File: config.mk
export PLATFORM = ihp-sg13g2
export DESIGN_NAME = uart_fifo
export DESIGN_NICKNAME = d
export VERILOG_FILES = /design/src/rtl/uart_fifo.sv
export SDC_FILE = /design/constraint.sdc
export NUM_CORES = 1
export LEC_CHECK = 0
export BUFFER_PORTS_ARGS = -buffer_cell sg13g2_buf_2
export CAP_MARGIN = 20
export CORE_ASPECT_RATIO = 0.5
export CORE_MARGIN = 17
export CORE_UTILIZATION = 35
export CTS_CLUSTER_SIZE = 8
export DETAILED_ROUTE_END_ITERATION = 10
export GPL_ROUTABILITY_DRIVEN = 0
export PLACE_DENSITY_LB_ADDON = 0.2
export SYNTH_ARGS = -nofsm -noshare
export SYNTH_HDL_FRONTEND = slang
export SYNTH_SLANG_ARGS = --single-unit
File: constraint.sdc
create_clock -name clk -period 1.6 [get_ports clk]
set_input_delay 0.16 -clock clk [delete_from_list [all_inputs] [get_ports clk]]
set_output_delay 0.16 -clock clk [all_outputs]
set_load 0.1 [all_outputs]
File: src/rtl/uart_fifo.sv
// Byte FIFO between the UART datapath and host logic: first-word-fall-through
// read port, occupancy-based flags and sticky overflow/underflow error bits.
module uart_fifo #(
   parameter int ADDR_WIDTH = 3,
   parameter int DATA_WIDTH = 8,
   parameter int AF_THRESH  = (1 << ADDR_WIDTH) - 1,
   parameter int AE_THRESH  = 1
) (
   input  logic                  clk,
   input  logic                  reset,
   input  logic                  wr,
   input  logic [DATA_WIDTH-1:0] w_data,
   input  logic                  rd,
   output logic [DATA_WIDTH-1:0] r_data,
   output logic [ADDR_WIDTH:0]   count,
   output logic                  full,
   output logic                  empty,
   output logic                  almost_full,
   output logic                  almost_empty,
   output logic                  overflow,
   output logic                  underflow,
   input  logic                  clr_err
);

   localparam int DEPTH = 1 << ADDR_WIDTH;
   localparam logic [ADDR_WIDTH:0] DEPTH_C = DEPTH[ADDR_WIDTH:0];
   localparam logic [ADDR_WIDTH:0] AF_C    = AF_THRESH[ADDR_WIDTH:0];
   localparam logic [ADDR_WIDTH:0] AE_C    = AE_THRESH[ADDR_WIDTH:0];

   logic [DATA_WIDTH-1:0] mem_r [DEPTH];
   logic [ADDR_WIDTH-1:0] wr_ptr_r;
   logic [ADDR_WIDTH-1:0] rd_ptr_r;
   logic [ADDR_WIDTH:0]   count_r;
   logic                  overflow_r;
   logic                  underflow_r;

   logic                  push_s;
   logic                  pop_s;
   logic                  ovf_evt_s;
   logic                  unf_evt_s;
   logic                  full_s;
   logic                  empty_s;
   logic [ADDR_WIDTH:0]   count_nxt_s;

   // Flags decode only the registered count, so they never follow wr/rd directly.
   assign full_s  = (count_r == DEPTH_C);
   assign empty_s = (count_r == {(ADDR_WIDTH+1){1'b0}});

   // Handshake decode: a pop on a full FIFO frees the slot for the same-edge push.
   always_comb begin
      push_s    = wr && (!full_s || rd);
      pop_s     = rd && !empty_s;
      ovf_evt_s = wr && full_s && !rd;
      unf_evt_s = rd && empty_s;
   end

   // Next occupancy from the accepted push/pop pair.
   always_comb begin
      count_nxt_s = count_r;
      case ({push_s, pop_s})
         2'b10:   count_nxt_s = count_r + (ADDR_WIDTH+1)'(1);
         2'b01:   count_nxt_s = count_r - (ADDR_WIDTH+1)'(1);
         default: count_nxt_s = count_r;
      endcase
   end

   // Storage array; contents are deliberately left unreset, the empty mask hides stale data.
   always_ff @(posedge clk) begin
      if (push_s) begin
         mem_r[wr_ptr_r] <= w_data;
      end
   end

   // Pointers, occupancy and sticky error bits.
   always_ff @(posedge clk or posedge reset) begin
      if (reset) begin
         wr_ptr_r    <= {ADDR_WIDTH{1'b0}};
         rd_ptr_r    <= {ADDR_WIDTH{1'b0}};
         count_r     <= {(ADDR_WIDTH+1){1'b0}};
         overflow_r  <= 1'b0;
         underflow_r <= 1'b0;
      end else begin
         if (push_s) begin
            wr_ptr_r <= wr_ptr_r + ADDR_WIDTH'(1);
         end
         if (pop_s) begin
            rd_ptr_r <= rd_ptr_r + ADDR_WIDTH'(1);
         end
         count_r <= count_nxt_s;
         // A fresh error event outranks a clear requested in the same cycle.
         if (ovf_evt_s) begin
            overflow_r <= 1'b1;
         end else if (clr_err) begin
            overflow_r <= 1'b0;
         end
         if (unf_evt_s) begin
            underflow_r <= 1'b1;
         end else if (clr_err) begin
            underflow_r <= 1'b0;
         end
      end
   end

   // Fall-through head entry, forced to zero while empty.
   always_comb begin
      if (empty_s) begin
         r_data = {DATA_WIDTH{1'b0}};
      end else begin
         r_data = mem_r[rd_ptr_r];
      end
   end

   assign count        = count_r;
   assign full         = full_s;
   assign empty        = empty_s;
   assign almost_full  = (count_r >= AF_C);
   assign almost_empty = (count_r <= AE_C);
   assign overflow     = overflow_r;
   assign underflow    = underflow_r;

endmodule

==> results of run 1 <==
==> power by group <==
part           internal (W)  switching (W)  total, W
clock               0.00158       0.000661   0.00224
combinational       0.00156        0.00226   0.00382
sequential          0.00386       0.000367   0.00422
total               0.00699        0.00329    0.0103
==> final cells by class <==
cell class	count	area, µm²	area share
sequential	76	3730	0.435
multi-input combinational	206	2870	0.336
clock buffer	28	829	0.0969
timing repair buffer	67	601	0.0702
tie	64	464	0.0543
inverter	8	43.5	0.00509
clock inverter	4	21.8	0.00254
==> placed cells by master, fill, tap and decap left out, types with 2 or more instances in the layout <==
master / synthesis / final
xor2_1: 2 / 2
nor4_2: 5 / 6
nand3_1: 4 / 4
xnor2_1: 4 / 4
and3_1: 2 / 2
nor2b_1: 3 / 3
dfrbpq_2: 0 / 2
nand2_1: 4 / 4
nor3_2: 2 / 4
buf_16: 1 / 16
a21oi_1: 3 / 3
buf_8: 0 / 2
buf_4: 0 / 6
buf_1: 15 / 41
nor2_2: 0 / 8
tiehi: 1 / 64
nand4_1: 2 / 2
mux4_1: 8 / 8
mux2_1: 65 / 65
dfrbpq_1: 76 / 74
nor3_1: 5 / 3
buf_2: 4 / 30
inv_1: 8 / 12
a22oi_1: 3 / 3
nand3b_1: 2 / 2
o21ai_1: 36 / 36
nor2_1: 13 / 5
nand2b_1: 37 / 37
==> routing by layer <==
metal / wire length [µm] / global-route usage / vias up
Metal1: - / - / 1376
Metal3: 5740 / 0.0966 / 25
Metal4: 104 / 0 / 0
Metal2: 6100 / 0.122 / 1116
Metal5: 0 / 0 / -
==> flip-flops by register name, summed over array words and instances, names as in the netlist <==
name,flops
mem_r,64
rd_ptr_r,3
underflow,1
wr_ptr_r,3
overflow,1
count,4
==> cells in the mapped netlist <==
cell      count
or4_2         1
nand2_1       4
a21oi_1       3
nor3_2        2
nor3_1        5
buf_1        15
dfrbpq_1     76
a221oi_1      1
tiehi         1
nor4_2        5
o21ai_1      36
nor4_1        1
mux4_1        8
and3_1        2
or3_1         1
xor2_1        2
buf_16        1
mux2_1       65
nand3b_1      2
nor2_1       13
a22oi_1       3
buf_2         4
nand3_1       4
or2_1         1
xnor2_1       4
nor2b_1       3
inv_1         8
nand4_1       2
nand2b_2      1
nand2b_1     37
==> kinds of logic after synthesis <==
family,Yosys count
muxes,73
AOI/OAI and AO/OA,43
DFF,76
xor gates and xnor gates,6
and+or+nand+nor,84
other,1
buffers and inverters,28
==> worst max-delay path, cell delays in order, from the launching register on <==
cell and delay (ns):
dfrbpq_2 0.25, buf_8 0.11, buf_1 0.15, o21ai_1 0.10
mux4_1 0.21, nor2_2 0.06, buf_4 0.17
==> worst min path at each step <==
stage,end,startpoint,cells after the start
after floorplan,count[0],rd,1
final,overflow,clr_err,4
after global placement,rd_ptr_r[2],rd_ptr_r[2],1
after detailed placement,rd_ptr_r[2],rd_ptr_r[2],1
after global routing,mem_r[6][2],w_data[2],2
after CTS,mem_r[5][2],w_data[2],2
==> per-stage QoR <==
stage	setup TNS (ns)	power (W)	setup WS, ns	utilization	area (µm²)
floorplan	-0.0614	0.00720	-0.0157	-	7290
global placement	0	0.00790	0.240	0.413	7660
detailed placement	0	0.00799	0.181	0.413	7660
CTS	0	0.0104	0.0376	0.460	8540
global route	0	0.0107	0.00401	0.461	8560
finish	0	0.0103	0.105	0.461	8560
==> out/qor.yml, run 1 <==
slew_viol_final: 0
antenna_found_initial: 0
crit_path_end: "r_data[6]"
regToRegSetupSlack_ns: 0.19
r2r_end: "mem_r[5][0]"
syn2layout_area_growth_pct: 26.2
drtIter0Drc: 91
drv_fanout: 1
p_leak_nw: 687
r2r_start: "count[1]"
violations: "fanout limit"
whs_ns: 0.113
layout_min_cycle_time_ns: 1.49
tightest_slew_ns: 0.673
synth-seq-area-share: 0.549
synth_cell_types: 30
layout.cells.non_filler: 453
postCtsHoldBufs: 0
cts_sinks: 76
synth_comb_area_leader: "multiplexers"
row_count: 25
fp.coreArea_um2: 18600
drive_gt1_frac: 0.168
clock_path_buffers: 2
start_kind: "flop"
yosys_register_bits: 76
r2r_cells: 4
grt_pass1_wl_um: 18300
grt_max_degree: 17
fin_crit_sh: 0.934
fin_skew_ns: 0.00946
grt_setup_unrepaired: "no"
nNetsFinal: 453
dpl.hpwl_um: 8520
taps: 0
netlist_area_um2: 6780
root_buffer: "buf_8"
netlist.area_leader.share: 0.549
wl_um: 11900
io_buffers: 30
syn_inst: 311
wl_per_cell_um: 26.4
post_cts_resized: 6
vdd_drop_max_mv: 10.8
antenna_cells: 0
synthMuxAreaShare: 0.219
synth_area_leader_cell: "dfrbpq_1"
vias: 2517
setup.worst_path.start: "rd_ptr_r[1]"
cts-buffers-inserted: 17
cap_violations: 0
grt-ovfl-total: 0
drc: 0
max-slew-margin-rel: 0.732
die_w_um: 231
hold_violations: 0
insertion_delay_ns: 0.30
die_area_um2: 30600
avgSynthCellArea_um2: 21.8
path_clk_slew_ns: 0.03
setup_viol: 0
cts_tree: "built"
ant_nets: 0
synth_xor_area_frac: 0.0128
grt_pass1_vias: 2712
synth-simple-area-share: 0.125
die_y_um: 132
grt_util_all_layers: 0.0540
cp_max_fo: 8
power_density_nw_per_um2: 1200
fmax_ghz: 0.669
start_util: 0.366
required_ns: 1.44
crit_arrival_ns: 1.33
ys_warn_count: 1
cp-end-kind: "output pin"
via_per_inst: 5.56
htreeDepth: 4
min_path_type: "in2reg"
cts_setup_buffers: 0
status: "finished with violations"
io_pins: 31
place_inst: 421
synth_compound_area_frac: 0.0591
fillers: 1051
criticalPathCategory: "reg2out"
drt_pre_antenna_iters: 4
synthTopCellsByArea: "dfrbpq_1 (55%), mux2_1 (17%), nand2b_1 (4.9%)"
Power figures use the tool's default switching activity.
==> inputs of run 2 (changes only) <==
--- a/config.mk
+++ b/config.mk
@@ -10,9 +10,9 @@
 export CORE_ASPECT_RATIO = 0.5
 export CORE_MARGIN = 17
 export CORE_UTILIZATION = 35
-export CTS_CLUSTER_SIZE = 8
 export DETAILED_ROUTE_END_ITERATION = 10
 export GPL_ROUTABILITY_DRIVEN = 0
+export GPL_TIMING_DRIVEN = 0
 export PLACE_DENSITY_LB_ADDON = 0.2
 export SYNTH_ARGS = -nofsm -noshare
 export SYNTH_HDL_FRONTEND = slang
==> out/qor.yml, run 2 (synthesized netlist as in run 1, its figures left out) <==
io_pins: 31  # unchanged
power.total_w: 0.0109  # +6.5%
setup.worst_path.start: "rd_ptr_r[1]"
cp_slowest_stage_delay_ns: 0.20  # -0.05 ns
p_clk_frac: 0.206  # -0.012
drc: 0  # unchanged
setup_viol: 0  # unchanged
power.internal_w: 0.00749  # +7.1%
crit_path_end: "r_data[3]"
io_buffers: 30  # unchanged
drive_gt1_frac: 0.214  # +0.0461
cts-buffers-inserted: 17  # unchanged
htreeDepth: 4  # unchanged
placed_area_um2: 7680  # +0.26%
vdd_drop_max_mv: 14.6  # +35%
vias: 2550  # +1.3%
wl_per_cell_um: 28.3  # +7.4%
fp.coreArea_um2: 18600  # unchanged
violations: "fanout limit"
grt-ovfl-total: 0  # unchanged
fin_area_um2: 8940  # +4.5%
final_common_cell: "dfrbpq_1"
swShare: 0.316  # -0.00419
root_buffer: "buf_8"
cts_sinks: 76  # unchanged
drtIter0Drc: 76  # -16%
grt_pass1_vias: 2924  # +7.8%
p_leak_nw: 669  # -2.5%
criticalPathCategory: "reg2out"
fmax_ghz: 0.660  # -1.4%
start_util: 0.366  # unchanged
via_per_inst: 5.51  # -0.88%
cpMostUsedCell: "buf_8"
path_cells: "buf_8, buf_8, buf_2, buf_8, nand2b_1, o21ai_1, mux4_1, nor2_2, buf_8"
r2r_start: "count[3]"
start_kind: "flop"
row_count: 25  # unchanged
status: "finished with violations"
ant_nets: 0  # unchanged
antenna_cells: 0  # unchanged
largest_register: "mem_r"
cts_tree: "built"
fin_skew_ns: 0.0109  # +0.00140 ns
grt_pass1_wl_um: 20300  # +11%
switchingPower_w: 0.00346  # +5.1%
drt_pre_antenna_iters: 4  # unchanged
nNetsFinal: 463  # +2.2%
worstHoldPathCells: 2  # -2
r2r_cells: 7  # +3
die_y_um: 132  # unchanged
tightest_slew_ns: 0.528  # -0.145 ns
path_clk_slew_ns: 0.03  # about the same
antenna_found_initial: 0  # unchanged
drv_fanout: 1  # unchanged
required_ns: 1.44  # about the same
power_density_nw_per_um2: 1220  # +1.9%
cp_max_fo: 8  # unchanged
slew_viol_final: 0  # unchanged
max-slew-margin-rel: 0.789  # +0.0578
hold_violations: 0  # unchanged
taps: 0  # unchanged
layout_min_cycle_time_ns: 1.52  # +0.0214 ns
insertion_delay_ns: 0.30  # about the same
r2r_end: "mem_r[5][3]"
p_seq_frac: 0.380  # -0.031
syn2layout_area_growth_pct: 31.8
final_cell_mix: "dfrbpq_1 (74), mux2_1 (65), tiehi (64)"
wl_um: 13100  # +9.8%
clock_path_buffers: 2  # unchanged
postCtsHoldBufs: 0  # unchanged
crit_arrival_ns: 1.36  # +0.03 ns
regToRegSetupSlack_ns: 0.09  # -0.10 ns
cap_violations: 0  # unchanged
cp-end-kind: "output pin"
grt_max_degree: 17  # unchanged
combPwrFrac: 0.414  # +0.043
grt_util_all_layers: 0.0602  # +0.00625
min_path_type: "in2reg"
die_area_um2: 30600  # unchanged
slowest_stage: "dfrbpq_2"
fin_crit_sh: 0.948  # +0.0134
die_w_um: 231  # unchanged
dpl.hpwl_um: 8950  # +5.0%
largest_reg_flops: 64  # unchanged
[run 2: changes by cell type in the layout (fill, tap and decap cells not counted), sizes merged]
| cell | delta |
|---|---|
| buf | +10 |
[run 2: worst min-delay path by stage]
stage,start,endpoint,slack [ns]
6_report,rd,count[0],0.09
5_1_grt,rd,count[0],0.09
3_5_place_dp,wr_ptr_r[1],wr_ptr_r[1],0.31
3_3_place_gp,mem_r[6][5],mem_r[6][5],0.31
2_1_floorplan,rd,count[0],0.24
4_1_cts,rd,count[0],0.08
[run 2: routing by layer]
metal   vias up  wire, µm  global-route usage
Metal5        -         0                   0
Metal4        0        82                   0
Metal3       17      6560               0.109
Metal2     1136      6470               0.134
Metal1     1397         -                   -
[run 2: what timing repair did]
item / in CTS / in global routing
setup buffers: 8 / 2
endpoints found under the hold margin: 0 / 0
pin swaps: 2 / 2
gates resized for setup: 43 / 7
endpoints found under the setup margin: 38 / 25
[run 2: per-stage QoR]
stage	hold WS, ns	setup slack [ns]	TNS, ns	cells	util
global placement	0.307	0.0704	0	404	0.407
floorplan	0.242	-0.0157	-0.0614	374	-
finish	0.0918	0.0840	0	463	0.482
detailed placement	0.307	-0.151	-1.80	421	0.414
global route	0.0871	-0.00116	-0.00291	463	0.482
CTS	0.0791	0.0268	0	461	0.479
[run 2: final cells by class]
cell class	instances	area (µm²)
fillers	1051	9610
plain buffers	20	221
repair buffers	57	760
inverters	8	43.5
clock buffers	28	829
multi-input cells	206	2870
flip-flops and latches	76	3730
clock inverters	4	21.8
tie cells	64	464
[run 2: power by group through the flow]
stage | registers [W] | clock network (W) | logic, W
4_1_cts | 0.00416 | 0.00228 | 0.00455
6_report | 0.00416 | 0.00225 | 0.00454
2_1_floorplan | 0.00425 | 0 | 0.00295
3_3_place_gp | 0.00416 | 0 | 0.00382
3_5_place_dp | 0.00417 | 0 | 0.00394
5_1_grt | 0.00424 | 0.00236 | 0.00485
[run 2: worst max-delay path, delay by kind of cell (launching register included)]
kind                   cells  cell delay [ns]
DFF                        1             0.20
and+or+nand+nor            2             0.12
AOI/OAI and AO/OA          1             0.06
buffers and inverters      5             0.48
muxes                      1             0.20
==> inputs of run 3 (changes only) <==
--- a/config.mk
+++ b/config.mk
@@ -10,6 +10,7 @@
 export CORE_ASPECT_RATIO = 0.5
 export CORE_MARGIN = 17
 export CORE_UTILIZATION = 35
+export CTS_BUF_LIST = sg13g2_buf_4 sg13g2_buf_8
 export DETAILED_ROUTE_END_ITERATION = 10
 export GPL_ROUTABILITY_DRIVEN = 0
 export GPL_TIMING_DRIVEN = 0
==> out/qor.yml, run 3 (synthesized netlist as in run 1, its figures left out) <==
max-slew-margin-rel: 0.877  # +0.0875
vdd_drop_max_mv: 14.2  # -2.7%
final_cell_mix: "dfrbpq_1 (75), mux2_1 (65), tiehi (64)"
hold_violations: 0  # unchanged
cts_sinks: 76  # unchanged
setup_tns_ns: 0  # unchanged
drt_pre_antenna_iters: 4  # unchanged
drc: 0  # unchanged
layout.cells.non_filler: 467  # +0.86%
power_density_nw_per_um2: 1170  # -4.7%
row_count: 25  # unchanged
path_clk_slew_ns: 0.03  # about the same
die_area_um2: 30600  # unchanged
drv_fanout: 1  # unchanged
slew_viol_final: 0  # unchanged
fin_crit_sh: 0.934  # -0.0133
ant_nets: 0  # unchanged
crit_arrival_ns: 1.33  # -0.03 ns
die_w_um: 231  # unchanged
syn2layout_area_growth_pct: 26.9
cap_violations: 0  # unchanged
drtIter0Drc: 109  # +43%
antenna_found_initial: 0  # unchanged
layout_min_cycle_time_ns: 1.49  # -0.0213 ns
htreeDepth: 4  # unchanged
grt_pass1_vias: 2943  # +0.65%
grt_max_degree: 17  # unchanged
tightest_slew_ns: 0.309  # -0.219 ns
largest_register: "mem_r"
start_kind: "flop"
wl_um: 13300  # +1.1%
fin_skew_ns: 0.00493  # -0.00594 ns
via_per_inst: 5.56  # +0.97%
root_buffer: "buf_8"
worstHoldStart: "rd"
taps: 0  # unchanged
final_common_cell: "dfrbpq_1"
drive_gt1_frac: 0.214  # +0.000310
setup_viol: 0  # unchanged
place_inst: 421  # unchanged
io_pins: 31  # unchanged
status: "finished with violations"
violations: "fanout limit"
grt_util_all_layers: 0.0598  # -0.000379
fp.coreArea_um2: 18600  # unchanged
criticalPathCategory: "reg2out"
cts-buffers-inserted: 17  # unchanged
cp-end-kind: "output pin"
final_util: 0.464  # -0.0179
cp_max_fo: 8  # unchanged
nNetsFinal: 467  # +0.86%
p_leak_nw: 679  # +1.5%
insertion_delay_ns: 0.23  # -0.07 ns
regToRegSetupSlack_ns: 0.12  # +0.03 ns
cts_tree: "built"
vias: 2597  # +1.8%
min_path_type: "in2reg"
die_y_um: 132  # unchanged
r2r_cells: 7  # unchanged
whs_ns: 0.158  # +0.0660 ns
required_ns: 1.44  # about the same
worstHoldPathCells: 2  # unchanged
r2r_start: "count[3]"
postCtsHoldBufs: 0  # unchanged
fmax_ghz: 0.669  # +1.4%
largest_reg_flops: 64  # unchanged
grt-ovfl-total: 0  # unchanged
dpl.hpwl_um: 8950  # unchanged
r2r_end: "mem_r[5][4]"
io_buffers: 30  # unchanged
antenna_cells: 0  # unchanged
wl_per_cell_um: 28.4  # +0.23%
min_to: "count[0]"
grt_pass1_wl_um: 20200  # -0.50%
start_util: 0.366  # unchanged
clock_path_buffers: 2  # unchanged
## run 3: per-stage QoR
stage | power (W) | setup WS, ns | area [µm²]
2_1_floorplan | 0.00720 | -0.0157 | 7290
3_3_place_gp | 0.00798 | 0.0704 | 7560
3_5_place_dp | 0.00811 | -0.151 | 7680
4_1_cts | 0.00997 | 0.00240 | 8500
5_1_grt | 0.0105 | -0.000521 | 8610
6_report | 0.0100 | 0.105 | 8610
## run 3: repair_timing
item                       CTS  global route
pin swaps                    3             4
setup buffers               11             4
resized for setup           35             9
setup endpoints to repair   42            33
## run 3: power by group
group,switching [W],internal (W)
combinational,0.00248,0.00205
sequential,0.000300,0.00385
clock,0.000561,0.000801
## run 3: routing by layer
metal   part of all wire  global-route usage  wire length (µm)
Metal2              0.51               0.136              6700
Metal3              0.49               0.107              6520
Metal4            0.0020                   0                26
Metal5                 0                   0                 0
## run 3: layout make-up
cell class	count	area, µm²
repair buffers	62	820
multi-input cells	206	2870
clock inverters	15	81.6
fillers	1077	9940
flip-flops and latches	76	3720
tie cells	64	464
plain buffers	19	200
clock buffers	17	401
inverters	8	43.5
## run 3: how the worst max path moves through the flow
stage          slack (ns)   startpoint        end  cells past startpoint
2_1_floorplan       -0.02     count[1]  r_data[5]                      4
3_3_place_gp         0.07  rd_ptr_r[1]  r_data[4]                      6
3_5_place_dp        -0.15  rd_ptr_r[1]  r_data[6]                      8
4_1_cts             0.002  rd_ptr_r[1]  r_data[6]                      8
5_1_grt           -0.0005  rd_ptr_r[1]  r_data[5]                      8
6_report             0.11  rd_ptr_r[1]  r_data[6]                      8
## run 3: critical path: stages, from the launching register on
cell      delay, ns
dfrbpq_1       0.20
buf_2          0.12
buf_8          0.10
buf_1          0.12
buf_8          0.12
o21ai_1        0.08
mux4_1         0.20
nor2_2         0.07
buf_8          0.12
